==> config.mk <==
export PLATFORM = ihp-sg13g2
export DESIGN_NAME = reflet_uart_bus_master
export DESIGN_NICKNAME = d
export VERILOG_FILES = /design/src/rtl/reflet_uart_master_pkg.sv /design/src/rtl/reflet_uart_serdes.sv /design/src/rtl/reflet_uart_bus_master.sv
export SDC_FILE = /design/constraint.sdc
export NUM_CORES = 1
export LEC_CHECK = 0
export BUFFER_PORTS_ARGS = -buffer_cell sg13g2_buf_1
export CAP_MARGIN = 20
export CORE_MARGIN = 20
export CORE_UTILIZATION = 61
export CTS_BUF_LIST = sg13g2_buf_8
export DETAILED_ROUTE_END_ITERATION = 10
export GPL_ROUTABILITY_DRIVEN = 1
export HOLD_SLACK_MARGIN = 0.05
export PLACE_DENSITY = 0.84
export SLEW_MARGIN = 10
export SYNTH_ARGS = -nofsm -noshare
export SYNTH_HDL_FRONTEND = slang
export SYNTH_SLANG_ARGS = --single-unit
==> constraint.sdc <==
create_clock -name clk -period 1.4 [get_ports clk]
set_input_delay 0.14 -clock clk [delete_from_list [all_inputs] [get_ports clk]]
set_output_delay 0.14 -clock clk [all_outputs]
set_load 0.01 [all_outputs]
==> src/rtl/reflet_uart_master_pkg.sv <==
// reflet_uart_master_pkg: opcodes, reply codes and command FSM states shared by the UART bus master
package reflet_uart_master_pkg;
  localparam logic [7:0] OP_WRITE = 8'h57;
  localparam logic [7:0] OP_READ = 8'h52;
  localparam logic [7:0] ACK = 8'h06;
  localparam logic [7:0] NAK = 8'h15;
  typedef enum logic [3:0] {
    IDLE, GET_AH, GET_AL, GET_DH, GET_DL, BUS_WR, BUS_RD0, BUS_RD1, SEND_H, SEND_L, SEND_1
  } state_t;
endpackage

==> src/rtl/reflet_uart_serdes.sv <==
// reflet_uart_serdes: 8N1 receive/transmit bit engine, bit_clks clocks per bit
module reflet_uart_serdes #(
  parameter int bit_clks = 10
) (
  input  logic       clk,
  input  logic       reset,
  input  logic       i_rx,
  output logic       o_tx,
  output logic [7:0] o_byte,
  output logic       o_byte_valid,
  output logic       o_frame_err,
  input  logic [7:0] i_byte,
  input  logic       i_send,
  output logic       o_busy
);
  localparam int CW = $clog2(bit_clks);
  logic [2:0] r_rx_sync;
  logic r_rx_busy, r_byte_valid, r_frame_err;
  logic [CW-1:0] r_rx_cnt, r_tx_cnt;
  logic [3:0] r_rx_n, r_tx_n;
  logic [7:0] r_rx_sh;
  logic r_tx_busy, r_tx;
  logic [8:0] r_tx_sh;
  logic w_rx, w_fall;
  assign w_rx = r_rx_sync[1];
  assign w_fall = r_rx_sync[2] & ~r_rx_sync[1];
  assign o_byte = r_rx_sh;
  assign o_byte_valid = r_byte_valid;
  assign o_frame_err = r_frame_err;
  assign o_tx = r_tx;
  assign o_busy = r_tx_busy;
  // bit index 0 is the start bit, 1..8 data, 9 the stop bit
  always_ff @(posedge clk)
    if (!reset) begin
      r_rx_sync <= '1;
      r_rx_busy <= 1'b0;
      r_rx_cnt <= '0;
      r_rx_n <= '0;
      r_rx_sh <= '0;
      r_byte_valid <= 1'b0;
      r_frame_err <= 1'b0;
    end else begin
      r_rx_sync <= {r_rx_sync[1:0], i_rx};
      r_byte_valid <= 1'b0;
      r_frame_err <= 1'b0;
      if (!r_rx_busy) begin
        if (w_fall) begin
          r_rx_busy <= 1'b1;
          r_rx_cnt <= CW'(bit_clks / 2 - 1);
          r_rx_n <= '0;
        end
      end else if (r_rx_cnt != '0) r_rx_cnt <= r_rx_cnt - 1'b1;
      else begin
        r_rx_cnt <= CW'(bit_clks - 1);
        r_rx_n <= r_rx_n + 1'b1;
        if (r_rx_n == 4'd0) r_rx_busy <= ~w_rx;
        else if (r_rx_n == 4'd9) begin
          r_rx_busy <= 1'b0;
          r_byte_valid <= w_rx;
          r_frame_err <= ~w_rx;
        end else r_rx_sh <= {w_rx, r_rx_sh[7:1]};
      end
    end
  always_ff @(posedge clk)
    if (!reset) begin
      r_tx <= 1'b1;
      r_tx_busy <= 1'b0;
      r_tx_cnt <= '0;
      r_tx_n <= '0;
      r_tx_sh <= '1;
    end else if (!r_tx_busy) begin
      if (i_send) begin
        r_tx_busy <= 1'b1;
        r_tx <= 1'b0;
        r_tx_sh <= {1'b1, i_byte};
        r_tx_cnt <= CW'(bit_clks - 1);
        r_tx_n <= '0;
      end
    end else if (r_tx_cnt != '0) r_tx_cnt <= r_tx_cnt - 1'b1;
    else if (r_tx_n == 4'd9) r_tx_busy <= 1'b0;
    else begin
      r_tx <= r_tx_sh[0];
      r_tx_sh <= {1'b1, r_tx_sh[8:1]};
      r_tx_n <= r_tx_n + 1'b1;
      r_tx_cnt <= CW'(bit_clks - 1);
    end
endmodule

==> src/rtl/reflet_uart_bus_master.sv <==
// reflet_uart_bus_master: serial-commanded single-word bus reader/writer with ACK/NAK/data replies.
// Define UART_MASTER_TIMEOUT_EN to abort a partial command with NAK after timeout_cycles idle clocks.
module reflet_uart_bus_master
  import reflet_uart_master_pkg::*;
#(
  parameter int clk_freq = 96000,
  parameter int baud_rate = 9600,
  parameter int timeout_cycles = 20000
) (
  input  logic        clk,
  input  logic        reset,
  input  logic        rx,
  output logic        tx,
  input  logic [15:0] data_in,
  output logic [15:0] addr,
  output logic [15:0] data_out,
  output logic        write_en,
  output logic        bus_active
);
  localparam int bit_clks = clk_freq / baud_rate;
  if (bit_clks < 4 || timeout_cycles < 1) begin : g_bad_cfg
    $error("reflet_uart_bus_master: clk_freq/baud_rate must be >= 4 and timeout_cycles >= 1");
  end
  state_t r_state;
  logic r_wr, r_send, r_we, r_act;
  logic [15:0] r_abuf, r_rdata, r_addr, r_dout;
  logic [7:0] r_dh, r_reply, r_tx_byte;
  logic [7:0] w_byte;
  logic w_byte_valid, w_frame_err, w_busy, w_rx_ok, w_fire, w_get;
  reflet_uart_serdes #(.bit_clks(bit_clks)) u_serdes (
    .clk(clk), .reset(reset), .i_rx(rx), .o_tx(tx),
    .o_byte(w_byte), .o_byte_valid(w_byte_valid), .o_frame_err(w_frame_err),
    .i_byte(r_tx_byte), .i_send(r_send), .o_busy(w_busy)
  );
  assign w_rx_ok = w_byte_valid & ~w_frame_err;
  // r_send blocks a second launch in the cycle before the engine reports busy
  assign w_fire = ~w_busy & ~r_send;
  assign w_get = r_state inside {GET_AH, GET_AL, GET_DH, GET_DL};
  assign addr = r_addr;
  assign data_out = r_dout;
  assign write_en = r_we;
  assign bus_active = r_act;
`ifdef UART_MASTER_TIMEOUT_EN
  localparam int TW = $clog2(timeout_cycles + 1);
  logic [TW-1:0] r_to_cnt;
`endif
  always_ff @(posedge clk)
    if (!reset) begin
      r_state <= IDLE;
      r_wr <= 1'b0;
      r_send <= 1'b0;
      r_we <= 1'b0;
      r_act <= 1'b0;
      r_abuf <= '0;
      r_rdata <= '0;
      r_addr <= '0;
      r_dout <= '0;
      r_dh <= '0;
      r_reply <= '0;
      r_tx_byte <= '0;
`ifdef UART_MASTER_TIMEOUT_EN
      r_to_cnt <= '0;
`endif
    end else begin
      r_send <= 1'b0;
      case (r_state)
        IDLE: if (w_rx_ok) begin
          r_wr <= w_byte == OP_WRITE;
          r_reply <= NAK;
          r_state <= (w_byte == OP_WRITE || w_byte == OP_READ) ? GET_AH : SEND_1;
        end
        GET_AH: if (w_rx_ok) begin
          r_abuf[15:8] <= w_byte;
          r_state <= GET_AL;
        end
        GET_AL: if (w_rx_ok) begin
          r_abuf[7:0] <= w_byte;
          if (r_wr) r_state <= GET_DH;
          else begin
            r_addr <= {r_abuf[15:8], w_byte};
            r_act <= 1'b1;
            r_state <= BUS_RD0;
          end
        end
        GET_DH: if (w_rx_ok) begin
          r_dh <= w_byte;
          r_state <= GET_DL;
        end
        GET_DL: if (w_rx_ok) begin
          r_addr <= r_abuf;
          r_dout <= {r_dh, w_byte};
          r_we <= 1'b1;
          r_act <= 1'b1;
          r_state <= BUS_WR;
        end
        BUS_WR: begin
          r_addr <= '0;
          r_dout <= '0;
          r_we <= 1'b0;
          r_act <= 1'b0;
          r_reply <= ACK;
          r_state <= SEND_1;
        end
        BUS_RD0: r_state <= BUS_RD1;
        BUS_RD1: begin
          r_rdata <= data_in;
          r_addr <= '0;
          r_act <= 1'b0;
          r_state <= SEND_H;
        end
        SEND_H: if (w_fire) begin
          r_send <= 1'b1;
          r_tx_byte <= r_rdata[15:8];
          r_state <= SEND_L;
        end
        SEND_L: if (w_fire) begin
          r_send <= 1'b1;
          r_tx_byte <= r_rdata[7:0];
          r_state <= IDLE;
        end
        SEND_1: if (w_fire) begin
          r_send <= 1'b1;
          r_tx_byte <= r_reply;
          r_state <= IDLE;
        end
        default: r_state <= IDLE;
      endcase
`ifdef UART_MASTER_TIMEOUT_EN
      r_to_cnt <= (w_get && !w_rx_ok) ? r_to_cnt + 1'b1 : '0;
      if (w_get && !w_rx_ok && r_to_cnt == TW'(timeout_cycles - 1)) begin
        r_reply <= NAK;
        r_state <= SEND_1;
      end
`endif
    end
`ifndef UART_MASTER_TIMEOUT_EN
  logic w_unused;
  assign w_unused = w_get;
`endif
endmodule

==> ihp-sg13g2_excerpts/config.mk <==
# From ihp-sg13g2/config.mk (excerpt)
# A value set with ?= is a default, which the design's own settings replace.
export DONT_USE_CELLS += \
sg13g2_lgcp_1 \
sg13g2_sighold \
sg13g2_slgcp_1 \
sg13g2_dfrbp_2
export CORE_MARGIN ?= 17.5
export PLACE_DENSITY ?= 0.65
export MIN_ROUTING_LAYER    ?= Metal2
export MAX_ROUTING_LAYER    ?= Metal5
==> ihp-sg13g2_excerpts/tech.lef <==
# From ihp-sg13g2/lef/sg13g2_tech.lef (excerpt)
LAYER Metal1
  TYPE ROUTING ;
  DIRECTION HORIZONTAL ;
  PITCH 0.42 ;
  WIDTH 0.16 ;
END Metal1
LAYER Metal2
  TYPE ROUTING ;
  DIRECTION VERTICAL ;
  PITCH 0.48 ;
  WIDTH 0.20 ;
END Metal2
LAYER Metal3
  TYPE ROUTING ;
  DIRECTION HORIZONTAL ;
  PITCH 0.42 ;
  WIDTH 0.20 ;
END Metal3
LAYER Metal4
  TYPE ROUTING ;
  DIRECTION VERTICAL ;
  PITCH 0.48 ;
  WIDTH 0.20 ;
END Metal4
LAYER Metal5
  TYPE ROUTING ;
  DIRECTION HORIZONTAL ;
  PITCH 0.42 ;
  WIDTH 0.20 ;
END Metal5
# From ihp-sg13g2/lef/sg13g2_stdcell.lef (excerpt)
SITE CoreSite
  CLASS CORE ;
  SIZE 0.48 BY 3.78 ;
END CoreSite
==> ihp-sg13g2_excerpts/setRC.tcl <==
# From ihp-sg13g2/setRC.tcl (excerpt)
# Resistance in kohm and capacitance in pF, per um of wire. Final timing uses extracted values instead.
set_layer_rc -layer Metal2 -resistance 2.53519E-03 -capacitance 1.69121E-04
set_layer_rc -layer Metal3 -resistance 1.54329E-03 -capacitance 1.82832E-04
set_layer_rc -layer Metal4 -resistance 6.31424E-04 -capacitance 1.66454E-04
set_layer_rc -layer Metal5 -resistance 6.84051E-04 -capacitance 8.57431E-05
set_wire_rc -signal -resistance 2.07259E-03 -capacitance 1.73072E-04
set_wire_rc -clock -resistance 2.48603E-03 -capacitance 1.44812E-04
==> ihp-sg13g2_excerpts/cells.lib <==
/* An excerpt, not the whole library; the values are those that the flow read. It holds, for a
   selection of cell families, the type with the most total area after synthesis (run 1). It also
   covers part of the worst setup path after synthesis (run 1). Some of that path's arcs have their
   delay table, in full. The other tables are samples, cut to their first index points. Everything
   else is left out. */
/* ihp-sg13g2/lib/sg13g2_stdcell_typ_1p20V_25C.lib */
library (sg13g2_stdcell_typ_1p20V_25C) {
  delay_model : table_lookup;
  capacitive_load_unit (1,pf);
  leakage_power_unit : "1pW";
  time_unit : "1ns";
  voltage_unit : "1V";
  nom_temperature : 25;
  nom_voltage : 1.2;
  operating_conditions (sg13g2_stdcell_typ_1p20V_25C) {
    process : 1;
    temperature : 25;
    voltage : 1.2;
  }
  lu_table_template (TIMING_DELAY_7x7ds1) {
    variable_1 : input_net_transition;
    variable_2 : total_output_net_capacitance;
  }
  power_lut_template (passive_POWER_7x1ds1) {
    variable_1 : input_transition_time;
  }
  cell (sg13g2_a21oi_1) {
    area : 9.072;
    cell_leakage_power : 114.477;
    pin (Y) {
      direction : "output";
      function : "!((A1*A2)+B1)";
    }
    pin (A1) {
      direction : "input";
      capacitance : 0.00301392;
    }
    pin (A2) {
      direction : "input";
      capacitance : 0.00304949;
    }
    pin (B1) {
      direction : "input";
      capacitance : 0.00287829;
    }
  }
  cell (sg13g2_and2_2) {
    area : 10.8864;
    pin (X) {
      direction : "output";
      function : "(A*B)";
      timing () {
        related_pin : "B";
        timing_sense : positive_unate;
        timing_type : combinational;
        cell_rise (TIMING_DELAY_7x7ds1) {
          index_1 ("0.0186, 0.0966, 0.174, 0.3294, 0.6408, 1.263, 2.5074");
          index_2 ("0.001, 0.0468, 0.078, 0.1296, 0.216, 0.36, 0.6");
          values ( \
            "0.0863817, 0.164218, 0.208246, 0.280281, 0.400073, 0.599395, 0.931629", \
            "0.119986, 0.198528, 0.24261, 0.314469, 0.434329, 0.633674, 0.965843", \
            "0.144608, 0.224905, 0.269037, 0.341002, 0.460875, 0.660283, 0.993076", \
            "0.181627, 0.265615, 0.309697, 0.381248, 0.500942, 0.700111, 1.03208", \
            "0.235511, 0.327055, 0.370792, 0.442369, 0.561368, 0.760781, 1.09274", \
            "0.307934, 0.414085, 0.460001, 0.531162, 0.650285, 0.849322, 1.18049", \
            "0.403586, 0.532255, 0.582371, 0.656539, 0.775702, 0.97391, 1.30546" \
          );
        }
      }
    }
    pin (A) {
      direction : "input";
      capacitance : 0.00253864;
    }
    pin (B) {
      direction : "input";
      capacitance : 0.00255322;
    }
  }
  cell (sg13g2_buf_16) {
    area : 45.36;
    pin (X) {
      direction : "output";
      function : "A";
      timing () {
        related_pin : "A";
        timing_sense : positive_unate;
        timing_type : combinational;
        cell_fall (TIMING_DELAY_7x7ds1) {
          index_1 ("0.0186, 0.0966, 0.174, 0.3294, 0.6408, 1.263, 2.5074");
          index_2 ("0.001, 0.3744, 0.624, 1.0368, 1.728, 2.88, 4.8");
          values ( \
            "0.0631229, 0.12956, 0.165312, 0.223308, 0.320019, 0.480939, 0.749005", \
            "0.100157, 0.167888, 0.203552, 0.261638, 0.358405, 0.519348, 0.78702", \
            "0.124746, 0.194519, 0.230303, 0.288416, 0.385101, 0.546034, 0.813954", \
            "0.160312, 0.234926, 0.270804, 0.328902, 0.425571, 0.586231, 0.854067", \
            "0.208986, 0.292811, 0.329244, 0.386726, 0.482565, 0.643289, 0.910704", \
            "0.26891, 0.367907, 0.406347, 0.464199, 0.560185, 0.719694, 0.985989", \
            "0.346639, 0.465055, 0.50836, 0.569306, 0.66554, 0.826143, 1.0922" \
          );
        }
      }
    }
    pin (A) {
      direction : "input";
      capacitance : 0.0170499;
    }
  }
  cell (sg13g2_dfrbpq_1) {
    area : 48.9888;
    cell_leakage_power : 510.516;
    pin (Q) {
      direction : "output";
      function : "IQ";
    }
    pin (CLK) {
      direction : "input";
      capacitance : 0.00276968;
      internal_power () {
        rise_power (passive_POWER_7x1ds1) {
          index_1 ("0.0186, 0.0966");
          values ( \
            "0.0110468, 0.0106605" \
          );
        }
      }
    }
    pin (D) {
      direction : "input";
      capacitance : 0.00141962;
    }
    pin (RESET_B) {
      direction : "input";
      capacitance : 0.00508666;
    }
    ff (IQ,IQN) {
      clear : "RESET_B'";
      clocked_on : "CLK";
      next_state : "D";
    }
  }
  cell (sg13g2_mux2_1) {
    area : 18.144;
    cell_leakage_power : 246.339;
    pin (X) {
      direction : "output";
      function : "(!S*A0)+(S*A1)";
    }
    pin (A0) {
      direction : "input";
      capacitance : 0.00278055;
    }
    pin (A1) {
      direction : "input";
      capacitance : 0.00288461;
    }
    pin (S) {
      direction : "input";
      capacitance : 0.00505031;
    }
  }
  cell (sg13g2_nand2_1) {
    area : 7.2576;
    cell_leakage_power : 81.2456;
    pin (Y) {
      direction : "output";
      function : "!(A*B)";
    }
    pin (A) {
      direction : "input";
      capacitance : 0.00288593;
    }
    pin (B) {
      direction : "input";
      capacitance : 0.00297812;
    }
  }
}
**Use of the excerpt's cells after synthesis (run 1)**

Cells by type:

| cell | count | area of all instances (um^2) |
|---|---|---|
| dfrbpq_1 | 131 | 6417.5 |
| a21oi_1 | 56 | 508.0 |
| mux2_1 | 28 | 508.0 |
| nand2_1 | 69 | 500.8 |
| buf_16 | 2 | 90.7 |
| and2_2 | 1 | 10.9 |
| other types (29) | 372 | 3627.9 |
| total | 659 | 11663.9 |

**Worst setup path after synthesis (run 1), arc by arc**

Ideal clock, no wire load.

- Kind: reg2reg
- Clock arrival at the launching flip-flop: 0.0000 ns

Arc by arc:

| cell | pins | transitions | input slew (ns) | fanout | load (pF) | cell delay (ns) |
|---|---|---|---|---|---|---|
| dfrbpq_1 | CLK->Q | rise->fall | 0.0000 | 1 | 0.0168 | 0.1839 |
| buf_16 | A->X | fall->fall | 0.0597 | 7 | 0.0274 | 0.0874 |
| nor2_2 | A->Y | fall->rise | 0.0225 | 8 | 0.0234 | 0.1077 |
| and2_1 | A->X | rise->rise | 0.1159 | 1 | 0.0087 | 0.1278 |
| buf_8 | A->X | rise->rise | 0.0511 | 9 | 0.0270 | 0.0818 |
| and2_2 | B->X | rise->rise | 0.0284 | 1 | 0.0087 | 0.1037 |
| buf_8 | A->X | rise->rise | 0.0384 | 8 | 0.0394 | 0.0805 |
| buf_16 | A->X | rise->rise | 0.0337 | 10 | 0.0313 | 0.0693 |
| a22oi_1 | A2->Y | rise->fall | 0.0225 | 1 | 0.0055 | 0.0688 |
| nor2_2 | B->Y | fall->rise | 0.0708 | 1 | 0.0014 | 0.0462 |

- Arrival time: 0.9572 ns
- Data required time: 1.2796 ns
- Slack: 0.3223 ns

==> results of run 1 <==
==> power by group through the flow <==
stage                     Sequential (mW)  Clock, mW  Combinational (mW)
after global routing                 5.05       4.00               0.199
final                                5.05       3.80               0.179
after detailed placement             5.09          0               0.138
after CTS                            5.05       3.82               0.167
after global placement               5.09          0               0.133
after floorplan                      5.08          0               0.106
==> synth_stat cells, types with 3 or more instances <==
cell type    n  share of area [%]
nor4_2       3               0.56
nand3_1     32                2.5
a22oi_1     23                2.1
a21oi_1     56                4.4
nand4_1      7               0.65
dfrbpq_1   131                 55
o21ai_1     32                2.5
or2_1        8               0.62
nor2_1      53                3.3
nor2b_1     22                1.7
a221oi_1    14                1.7
buf_8        9                1.8
buf_2       11               0.86
nand2_1     69                4.3
nor2b_2      4               0.44
mux2_1      28                4.4
and2_1      29                2.3
inv_1       10               0.47
nand2b_1    32                2.5
nor3_1      23                1.8
buf_4        7               0.87
or3_1        3               0.33
a21o_1       9               0.98
buf_1       25                1.6
nor2_2       3               0.28
==> kinds of logic after synthesis <==
group | count (synthesis)
buffers and inverters | 67
other | 1
DFF | 131
xor gates and xnor gates | 2
and+or+nand+nor | 294
muxes | 28
AOI/OAI and AO/OA | 136
==> cells in the final DEF (no fill, tap or decap) <==
master / n
nand3_1: 32
or3_1: 3
a21o_1: 9
nor2_1: 53
nand2_2: 2
inv_4: 1
mux2_1: 28
or2_1: 8
and2_1: 29
buf_2: 6
dlygate4sd3_1: 17
dfrbpq_1: 131
nor2b_2: 4
buf_1: 115
a21oi_1: 56
o21ai_1: 32
buf_4: 1
a21oi_2: 2
and2_2: 1
a22oi_1: 23
inv_1: 13
a221oi_1: 14
buf_8: 50
or4_1: 1
nor4_1: 2
nor4_2: 3
xnor2_1: 2
nand2b_1: 32
tiehi: 131
inv_2: 2
nor3_1: 23
nor2b_1: 22
nor2_2: 3
nand4_1: 7
nand2_1: 69
==> area by class of cell <==
class,count,area (um2)
clock inverters,3,16.3
inverters,13,79.8
multi-input cells,460,4470
repair buffers,140,1200
flip-flops and latches,131,6420
tie cells,131,951
fillers,722,3930
clock buffers,49,1160
==> path summary, 6_finish.rpt <==
kind,endpoint,slack (ns),start,cells past startpoint
setup / recovery,r_rdata[9],0.05,r_state[1],6
hold / removal,u_serdes.r_tx_n[3],0.18,reset,4
setup reg to reg,r_rdata[9],0.05,r_state[1],6
hold reg to reg,u_serdes.r_rx_sync[1],0.27,u_serdes.r_rx_sync[0],1
==> tightest hold or removal path: stages <==
cell	delay, ns
buf_1	0.08
nand3_1	0.07
nor3_1	0.06
a21o_1	0.09
==> state kept, by name, summed over array words and instances (netlist names), 3 cells and up <==
signal,count
u_serdes.r_tx_cnt,4
u_serdes.r_tx_n,4
r_rdata,16
r_reply,3
u_serdes.r_rx_n,4
r_dh,8
u_serdes.r_rx_cnt,4
r_tx_byte,8
data_out,16
u_serdes.o_byte,8
u_serdes.r_tx_sh,8
addr,16
u_serdes.r_rx_sync,3
r_state,4
r_abuf,16
==> routing by layer <==
metal	track usage, %	share of wire, %	vias to the layer above	wire length, um
Metal5	0	0	-	0
Metal2	25.8	55	2459	12300
Metal3	13.9	40	175	8930
Metal1	-	-	2777	-
Metal4	0.273	4.3	0	941
==> metrics by stage <==
step | cells | instance area, um2
floorplan | 789 | 12600
global placement | 858 | 12800
detailed placement | 858 | 12800
CTS | 927 | 14300
global route | 927 | 14300
finish | 927 | 14300
==> timing repair <==
item	in CTS	in global routing
endpoints found under the setup margin	0	1
endpoints found under the hold margin	17	0
resized for setup	0	1
hold buffers	17	0
==> impl_results.md, run 1 <==
* WP data required at 1.58 ns
* Setup TNS at 0 ns
* GPL Wtd Cong at 0.513
* Sw Ratio at 15.1%
* Final nets at 945
* Seq cells post-synth at 131
* Pre-Repair DR Iteration Count at 5
* Die Height at 178 um
* Post-synthesis sequential area ratio at 55.0%
* CTS Root Cell: buf_8
* Mux share of post-synthesis cell area at 4.36%
* Post-CTS Repair Setup Buffers at 0
* Via count at 5411
* Status: finished with violations
* TritonCTS buffer count at 49
* Worst Path Arrival at 1.53 ns
* Worst IR Drop VDD at 10.1 mV
* Number of nets still failing antenna checks after routing at 0
* Critical Path Sink Type: flop
* Iteration-0 DRC Markers at 276
* Slew Limit Fails at 0
* WL final at 22100 um
* First-pass GRT wire length at 35400 um
* Fin. Hold Viols at 0
* Number of port buffers at 53
* Mapped Cells at 659
* Post-Synthesis Cell Area at 11700 um2
* Final WS setup at 0.0520 ns
* Library cells used by synthesis at 35
* Startpoint types: flop
* Die Area at 31800 um2
* NetSw at 1.37 mW
* Fmax at 742 MHz
* Worst path max stage delay at 0.27 ns
* WL/cell at 23.9 um
* Tightest hold margin at 0.182 ns
* Largest net degree at the start of global routing at 17
* Worst Path Buf+Inv at 3
* CTS H-Tree Depth at 5
* Cell Chain, Critical Path: inv_2, nor4_2, buf_2, buf_1, nand2b_1, a21oi_1
* Worst-path clk slew at 0.03 ns
* Area Overhead vs Synth at 22.6%
* GRT Resource Usage Total at 9.62%
* Post-synthesis simple-gate area fraction at 21.8%
* Slowest cell on the critical path: dfrbpq_1
* Remaining DRCs at 0
* Violated checks: max-fanout violations
* Leak at 339 nW
* Main combinational cell family by area after synthesis: simple AND/OR/NAND/NOR gates
* Internal power at 7.66 mW
* Clock power frac at 42.1%
* Combinational share of power at 2.0%
* CTS tree: done
* Initial antenna violation count at 0
* Crit share post-route at 96.3%
* Crit Path Category: reg2reg
* Site row count at 35
* Worst-Skew Late Latency at 0.30 ns
* Top FF cell, synth: dfrbpq_1
* Max-cap violations at 0
* Final core utilization at 78.5%
* Post-detail-place hpwl at 15700 um
* Num tapcells at 0
* YS warnings at 1
* Layout Skew at 0.00678 ns
* Initial Util at 64.0%
* Core area at 18200 um2
* Max_slew headroom at 88.5%
* Flop pwr share at 55.9%
* Complex-gate fraction of the synthesized area at 12.0%
* Number of global-route vias before repair at 5397
* Chip Width at 178 um
* Slew @ Worst Pin at 0.289 ns
* Cell family with most CP delay: buffers and inverters
* Share of layout cells above drive strength 1 at 8.09%
* Antenna cells at 0
* Maximum root-to-sink buffer count at 3
* Pre-CTS setup slack at 0.136 ns
* Post-route minimum period at 1.35 ns
* Post-synthesis xor/xnor area fraction at 0.249%
* Syn Area/Cell at 17.7 um2
* Total congestion overflow at 0
* Worst Hold Class: in2reg
* Endpoints failing setup at 0
* Cell Pwr Density at 632 nW/um2
* Vias per cell at 5.84
* Io pins at 54
* Max-fanout violation count at 1
* # clock sinks at 131
* Overall Power at 9.03 mW
* CP max FO at 8
* RSZ-0062 raised after global routing: no
(Power assumes the default switching activity.)
==> run 2: changes to the inputs <==
Settings changed: CORE_MARGIN 20 to default, PLACE_DENSITY 0.84 to 0.83, SYNTH_HIERARCHICAL from default to 1.
==> impl_results.md, run 2 <==
* Worst-Skew Late Latency at 0.31 ns
* Clock power frac at 42.3%
* Share of layout cells above drive strength 1 at 10.1%
* Share of the synthesized area in the top cell type at 51.8%
* CTS Root Cell: buf_8
* Status: finished with violations
* Synth area leader: dfrbpq_1
* Metal4 routed WL at 708 um
* Pre-Repair DR Iteration Count at 5
* Number of global-route vias before repair at 5528
* Vias per cell at 5.85
* Num tapcells at 0
* CP max FO at 8
* Commonest cells post-synth: dfrbpq_1, o21ai_1, a21oi_1, and2_1, mux2_1
* R2R cell count at 6
* Layout Skew at 0.0217 ns
* Via count at 5617
* Chip Width at 178 um
* GPL Wtd Cong at 0.469
* First-pass GRT wire length at 35900 um
* Hold Crit Start: data_in[13]
* NetSw at 1.37 mW
* Leak at 406 nW
* Max-fanout violation count at 1
* Worst Path Arrival at 1.49 ns
* Max-cap violations at 0
* YS warnings at 4
* Pre-CTS setup slack at 0.0950 ns
* Library cells used by synthesis at 37
* Critical Path Sink Type: flop
* Combinational share of power at 1.6%
* Site row count at 37
* Max_slew headroom at 85.5%
* Mapped Cells at 692
* Setup TNS at 0 ns
* Io pins at 54
* Top cells by area, synth: dfrbpq_1, mux2_1, o21ai_1
* Maximum root-to-sink buffer count at 3
* Antenna cells at 0
* Final core utilization at 75.3%
* Post-Place Cells at 904
* Endpoints failing setup at 0
* # clock sinks at 131
* CTS H-Tree Depth at 5
* Core area at 19900 um2
* Hold depth at 3
* GRT Resource Usage Total at 9.73%
* Reg-to-reg setup timing slack at 0.09 ns
* TritonCTS buffer count at 49
* WL/cell at 23.2 um
* Startpoint types: flop
* Metal3 WL at 9130 um
* Crit Reg-Reg Endpoint: r_dh[0]
* Sw Ratio at 15.2%
* Worst Hold Class: in2reg
* Crit share post-route at 93.8%
* Syn Area/Cell at 17.9 um2
* WL final at 22300 um
* Fmax at 762 MHz
* CTS tree: done
* Post-detail-place hpwl at 16100 um
* Largest net degree at the start of global routing at 17
* Worst IR Drop VDD at 19.6 mV
* Final nets at 978
* Number of nets still failing antenna checks after routing at 0
* FF-to-FF Start: u_serdes/o_byte_valid
* Tightest hold margin at 0.0924 ns
* Most common cell in the netlist: dfrbpq_1
* Post-synthesis sequential area ratio at 51.8%
* Slew Limit Fails at 0
* Initial antenna violation count at 0
* Commonest cells after routing, fill and taps aside: dfrbpq_1, tiehi, buf_1
* Die Height at 178 um
* Initial Util at 62.4%
* Fin. Hold Viols at 0
* WP data required at 1.58 ns
* Violated checks: max-fanout violations
* Slew @ Worst Pin at 0.363 ns
* Top FF cell, synth: dfrbpq_1
* Iteration-0 DRC Markers at 384
* Die Area at 31500 um2
* Internal power at 7.64 mW
* RSZ-0062 raised after global routing: no
* Post-route minimum period at 1.31 ns
* Wl on Metal2 at 12500 um
* Post-Synthesis Cell Area at 12400 um2
* Flop pwr share at 56.1%
* Crit Path Category: reg2reg
* Hold EP: r_rdata[13]
* Number of port buffers at 53
* Remaining DRCs at 0
* Cell Pwr Density at 602 nW/um2
* Worst-path clk slew at 0.03 ns
* Area Overhead vs Synth at 20.7%
* Non-filler cells, final at 960
* Seq cells post-synth at 131
* Total congestion overflow at 0
* Final WS setup at 0.0873 ns
==> run 2: cell count changes in the layout (fill, tap and decap cells not counted), moves of 16 or more <==
| cell | before | now |
|---|---|---|
| and2_1 | 29 | 52 |
| inv_1 | 13 | 31 |
| o21ai_1 | 32 | 72 |
| mux2_1 | 28 | 49 |
| nand2_1 | 69 | 35 |
| nand3_1 | 32 | 13 |
| nor3_1 | 23 | 7 |
| and3_1 | 0 | 27 |
| or4_1 | 1 | 19 |
==> run 2: worst max-delay path by stage <==
stage | start | to | slack [ns] | cells after the start
floorplan | r_state[0] | r_rdata[10] | 0.36 | 6
global route | r_state[0] | r_wr | 0.007 | 6
global placement | r_state[0] | r_tx_byte[6] | 0.13 | 7
detailed placement | r_state[0] | r_tx_byte[7] | 0.1 | 7
CTS | r_state[0] | r_tx_byte[5] | 0.08 | 7
finish | u_serdes/o_byte_valid | r_dh[0] | 0.09 | 6
==> run 2: critical path: stages (launching register included) <==
cell	delay, ns
dfrbpq_1	0.18
nor2b_1	0.16
buf_1	0.21
nand3_1	0.19
buf_2	0.19
mux2_1	0.17
and2_1	0.10
==> run 2: timing repair <==
item	CTS	global route
hold buffers	1	1
resized for setup	0	2
setup buffers	0	2
endpoints found under the hold margin	1	1
setup endpoints to repair	0	5
==> run 2: power groups by stage <==
stage	Sequential, mW	Combinational (mW)	Clock [mW]
floorplan	5.09	0.0930	0
global placement	5.09	0.126	0
detailed placement	5.09	0.129	0
CTS	5.05	0.133	3.83
global route	5.05	0.163	4.02
finish	5.05	0.144	3.81
==> run 2: logic make-up (layout without fill, tap and decap cells) <==
| group | Yosys count | after routing | synth area share (%) |
|---|---|---|---|
| AOI/OAI and AO/OA | 156 | 156 | 12.5 |
| xor gates and xnor gates | 7 | 7 | 0.820 |
| buffers and inverters | 85 | 224 | 6.88 |
| DFF | 131 | 131 | 51.8 |
| muxes | 49 | 49 | 7.18 |
| other | 2 | 131 | 0.117 |
| and+or+nand+nor | 262 | 262 | 20.8 |
==> run 2: metrics by stage <==
step / power (mW) / cell area [um2]
global route: 9.23 / 15000
detailed placement: 5.22 / 13700
finish: 9.01 / 15000
CTS: 9.02 / 14900
floorplan: 5.18 / 13300
global placement: 5.21 / 13700
==> run 2: routing by layer <==
layer / track usage (%) / part of all wire [%]
Metal4: 0.0144 / 3.2
Metal2: 26.2 / 56
Metal3: 14.1 / 41
Metal5: 0 / 0.13
==> run 2: area by class of cell <==
class	instances	area (um2)
fill	814	4910
sequential	131	6420
clock inverter	3	16.3
clock buffer	49	1160
timing repair buffer	142	1140
inverter	30	167
tie	131	951
multi-input combinational	474	5120
==> run 3: changes to the inputs <==
Settings changed: CORE_ASPECT_RATIO from default to 1.2, CORE_UTILIZATION 61 to 30, CTS_BUF_LIST sg13g2_buf_8 to default, PLACE_DENSITY 0.83 to default.
==> impl_results.md, run 3 (synthesized netlist as in run 2, its figures left out) <==
* Remaining DRCs at 0
* Share of layout cells above drive strength 1 at 10.0%
* Worst Path Arrival at 1.52 ns
* Vias per cell at 5.38
* TritonCTS buffer count at 49
* Endpoints failing setup at 0
* CTS H-Tree Depth at 5
* Fin. Hold Viols at 0
* First-pass GRT wire length at 34500 um
* Layout Skew at 0.00719 ns
* Slew Limit Fails at 0
* Number of port buffers at 53
* Commonest cells after routing, fill and taps aside: tiehi, dfrbpq_1, buf_1
* Slew @ Worst Pin at 0.325 ns
* FF-to-FF Start: r_state[1]
* Iteration-0 DRC Markers at 180
* CTS Root Cell: buf_8
* Max_slew headroom at 87.0%
* Die Height at 258 um
* Max-fanout violation count at 1
* Startpoint types: flop
* Initial antenna violation count at 0
* Post-route minimum period at 1.29 ns
* Post-detail-place hpwl at 15900 um
* Critical Path Sink Type: flop
* # clock sinks at 131
* Fmax at 777 MHz
* Crit Path Category: reg2reg
* Post-CTS Repair Setup Buffers at 0
* Hold depth at 3
* WL/cell at 22.1 um
* WL final at 21600 um
* GRT Resource Usage Total at 5.15%
* Worst-Skew Late Latency at 0.37 ns
* RSZ-0062 raised after global routing: no
* Io pins at 54
* Setup TNS at 0 ns
* CP max FO at 8
* Hold Crit Start: reset
* Worst path max stage delay at 0.25 ns
* Number of nets still failing antenna checks after routing at 0
* Cell Pwr Density at 643 nW/um2
* Total congestion overflow at 0
* Commonest non-fill, non-tap cell in the layout: tiehi
* Violated checks: max-fanout violations
* Number of global-route vias before repair at 5435
* Critical path origin: r_state[1]
* CTS tree: done
* Worst-path clk slew at 0.03 ns
* Worst IR Drop VDD at 12.1 mV
* GPL Wtd Cong at 0.482
* Slowest cell on the critical path: dfrbpq_1
* Core area at 40500 um2
* Die Area at 56800 um2
* WP data required at 1.63 ns
* Antenna cells at 0
* Final nets at 995
* Site row count at 58
* Maximum root-to-sink buffer count at 3
* Num tapcells at 0
* Cell Chain, Critical Path: nor2b_2, buf_1, o21ai_1, or4_1, a21oi_1
* Crit share post-route at 92.0%
* Initial Util at 30.6%
* Leak at 1650 nW
* Max-cap violations at 0
* Worst Hold Class: in2reg
* Status: finished with violations
* Via count at 5256
* Overall Power at 9.98 mW
* R2R cell count at 5
* Chip Width at 221 um
* Pre-Repair DR Iteration Count at 4
* Largest net degree at the start of global routing at 17
* Area Overhead vs Synth at 25.4%
## run 3: final cells by class
cell class | instances | area, um2
inverters | 30 | 167
clock inverters | 3 | 16.3
flip-flops and latches | 131 | 6420
fillers | 2494 | 25000
multi-input cells | 474 | 5110
repair buffers | 159 | 1370
clock buffers | 49 | 1500
tie cells | 131 | 951
## run 3: routing by layer
layer / routed length [um] / GRT usage, % / vias up
Metal4: 499 / 0.0309 / 0
Metal3: 9180 / 7.92 / 78
Metal2: 11900 / 13.2 / 2233
Metal5: 0 / 0 / -
Metal1: - / - / 2945
## run 3: worst paths after layout
check	endpoint	slack, ns
setup / recovery	addr[15]	0.11
hold / removal	u_serdes/r_rx_cnt[1]	0.18
setup reg to reg	addr[15]	0.11
hold reg to reg	u_serdes/r_rx_sync[1]	0.27
## run 3: repair_timing
item	in CTS	in global routing
setup endpoints to repair	0	2
hold buffers	17	0
hold endpoints to repair	17	0
resized for setup	0	2
## run 3: metrics by stage
stage / cell area (um2) / util [%] / hold slack (ns) / instances / setup WS [ns]
after floorplan: 13300 / - / 0.237 / 821 / 0.362
after global placement: 13700 / 33.9 / 0.265 / 908 / 0.133
after detailed placement: 13700 / 33.9 / 0.267 / 908 / 0.109
after CTS: 15500 / 38.3 / 0.197 / 977 / 0.0689
after global routing: 15500 / 38.3 / 0.213 / 977 / 0.00705
final: 15500 / 38.3 / 0.181 / 977 / 0.112
## run 3: report_power, final
part	internal (mW)	switching, mW
sequential	5.04	0.00833
clock	3.39	1.38
combinational	0.0581	0.109
## run 3: critical path, delay by kind of cell, from the launching register on
| family | cells | cell delay (ns) |
|---|---|---|
| and+or+nand+nor | 2 | 0.43 |
| AOI/OAI and AO/OA | 2 | 0.30 |
| DFF | 1 | 0.25 |
| buffers and inverters | 1 | 0.17 |
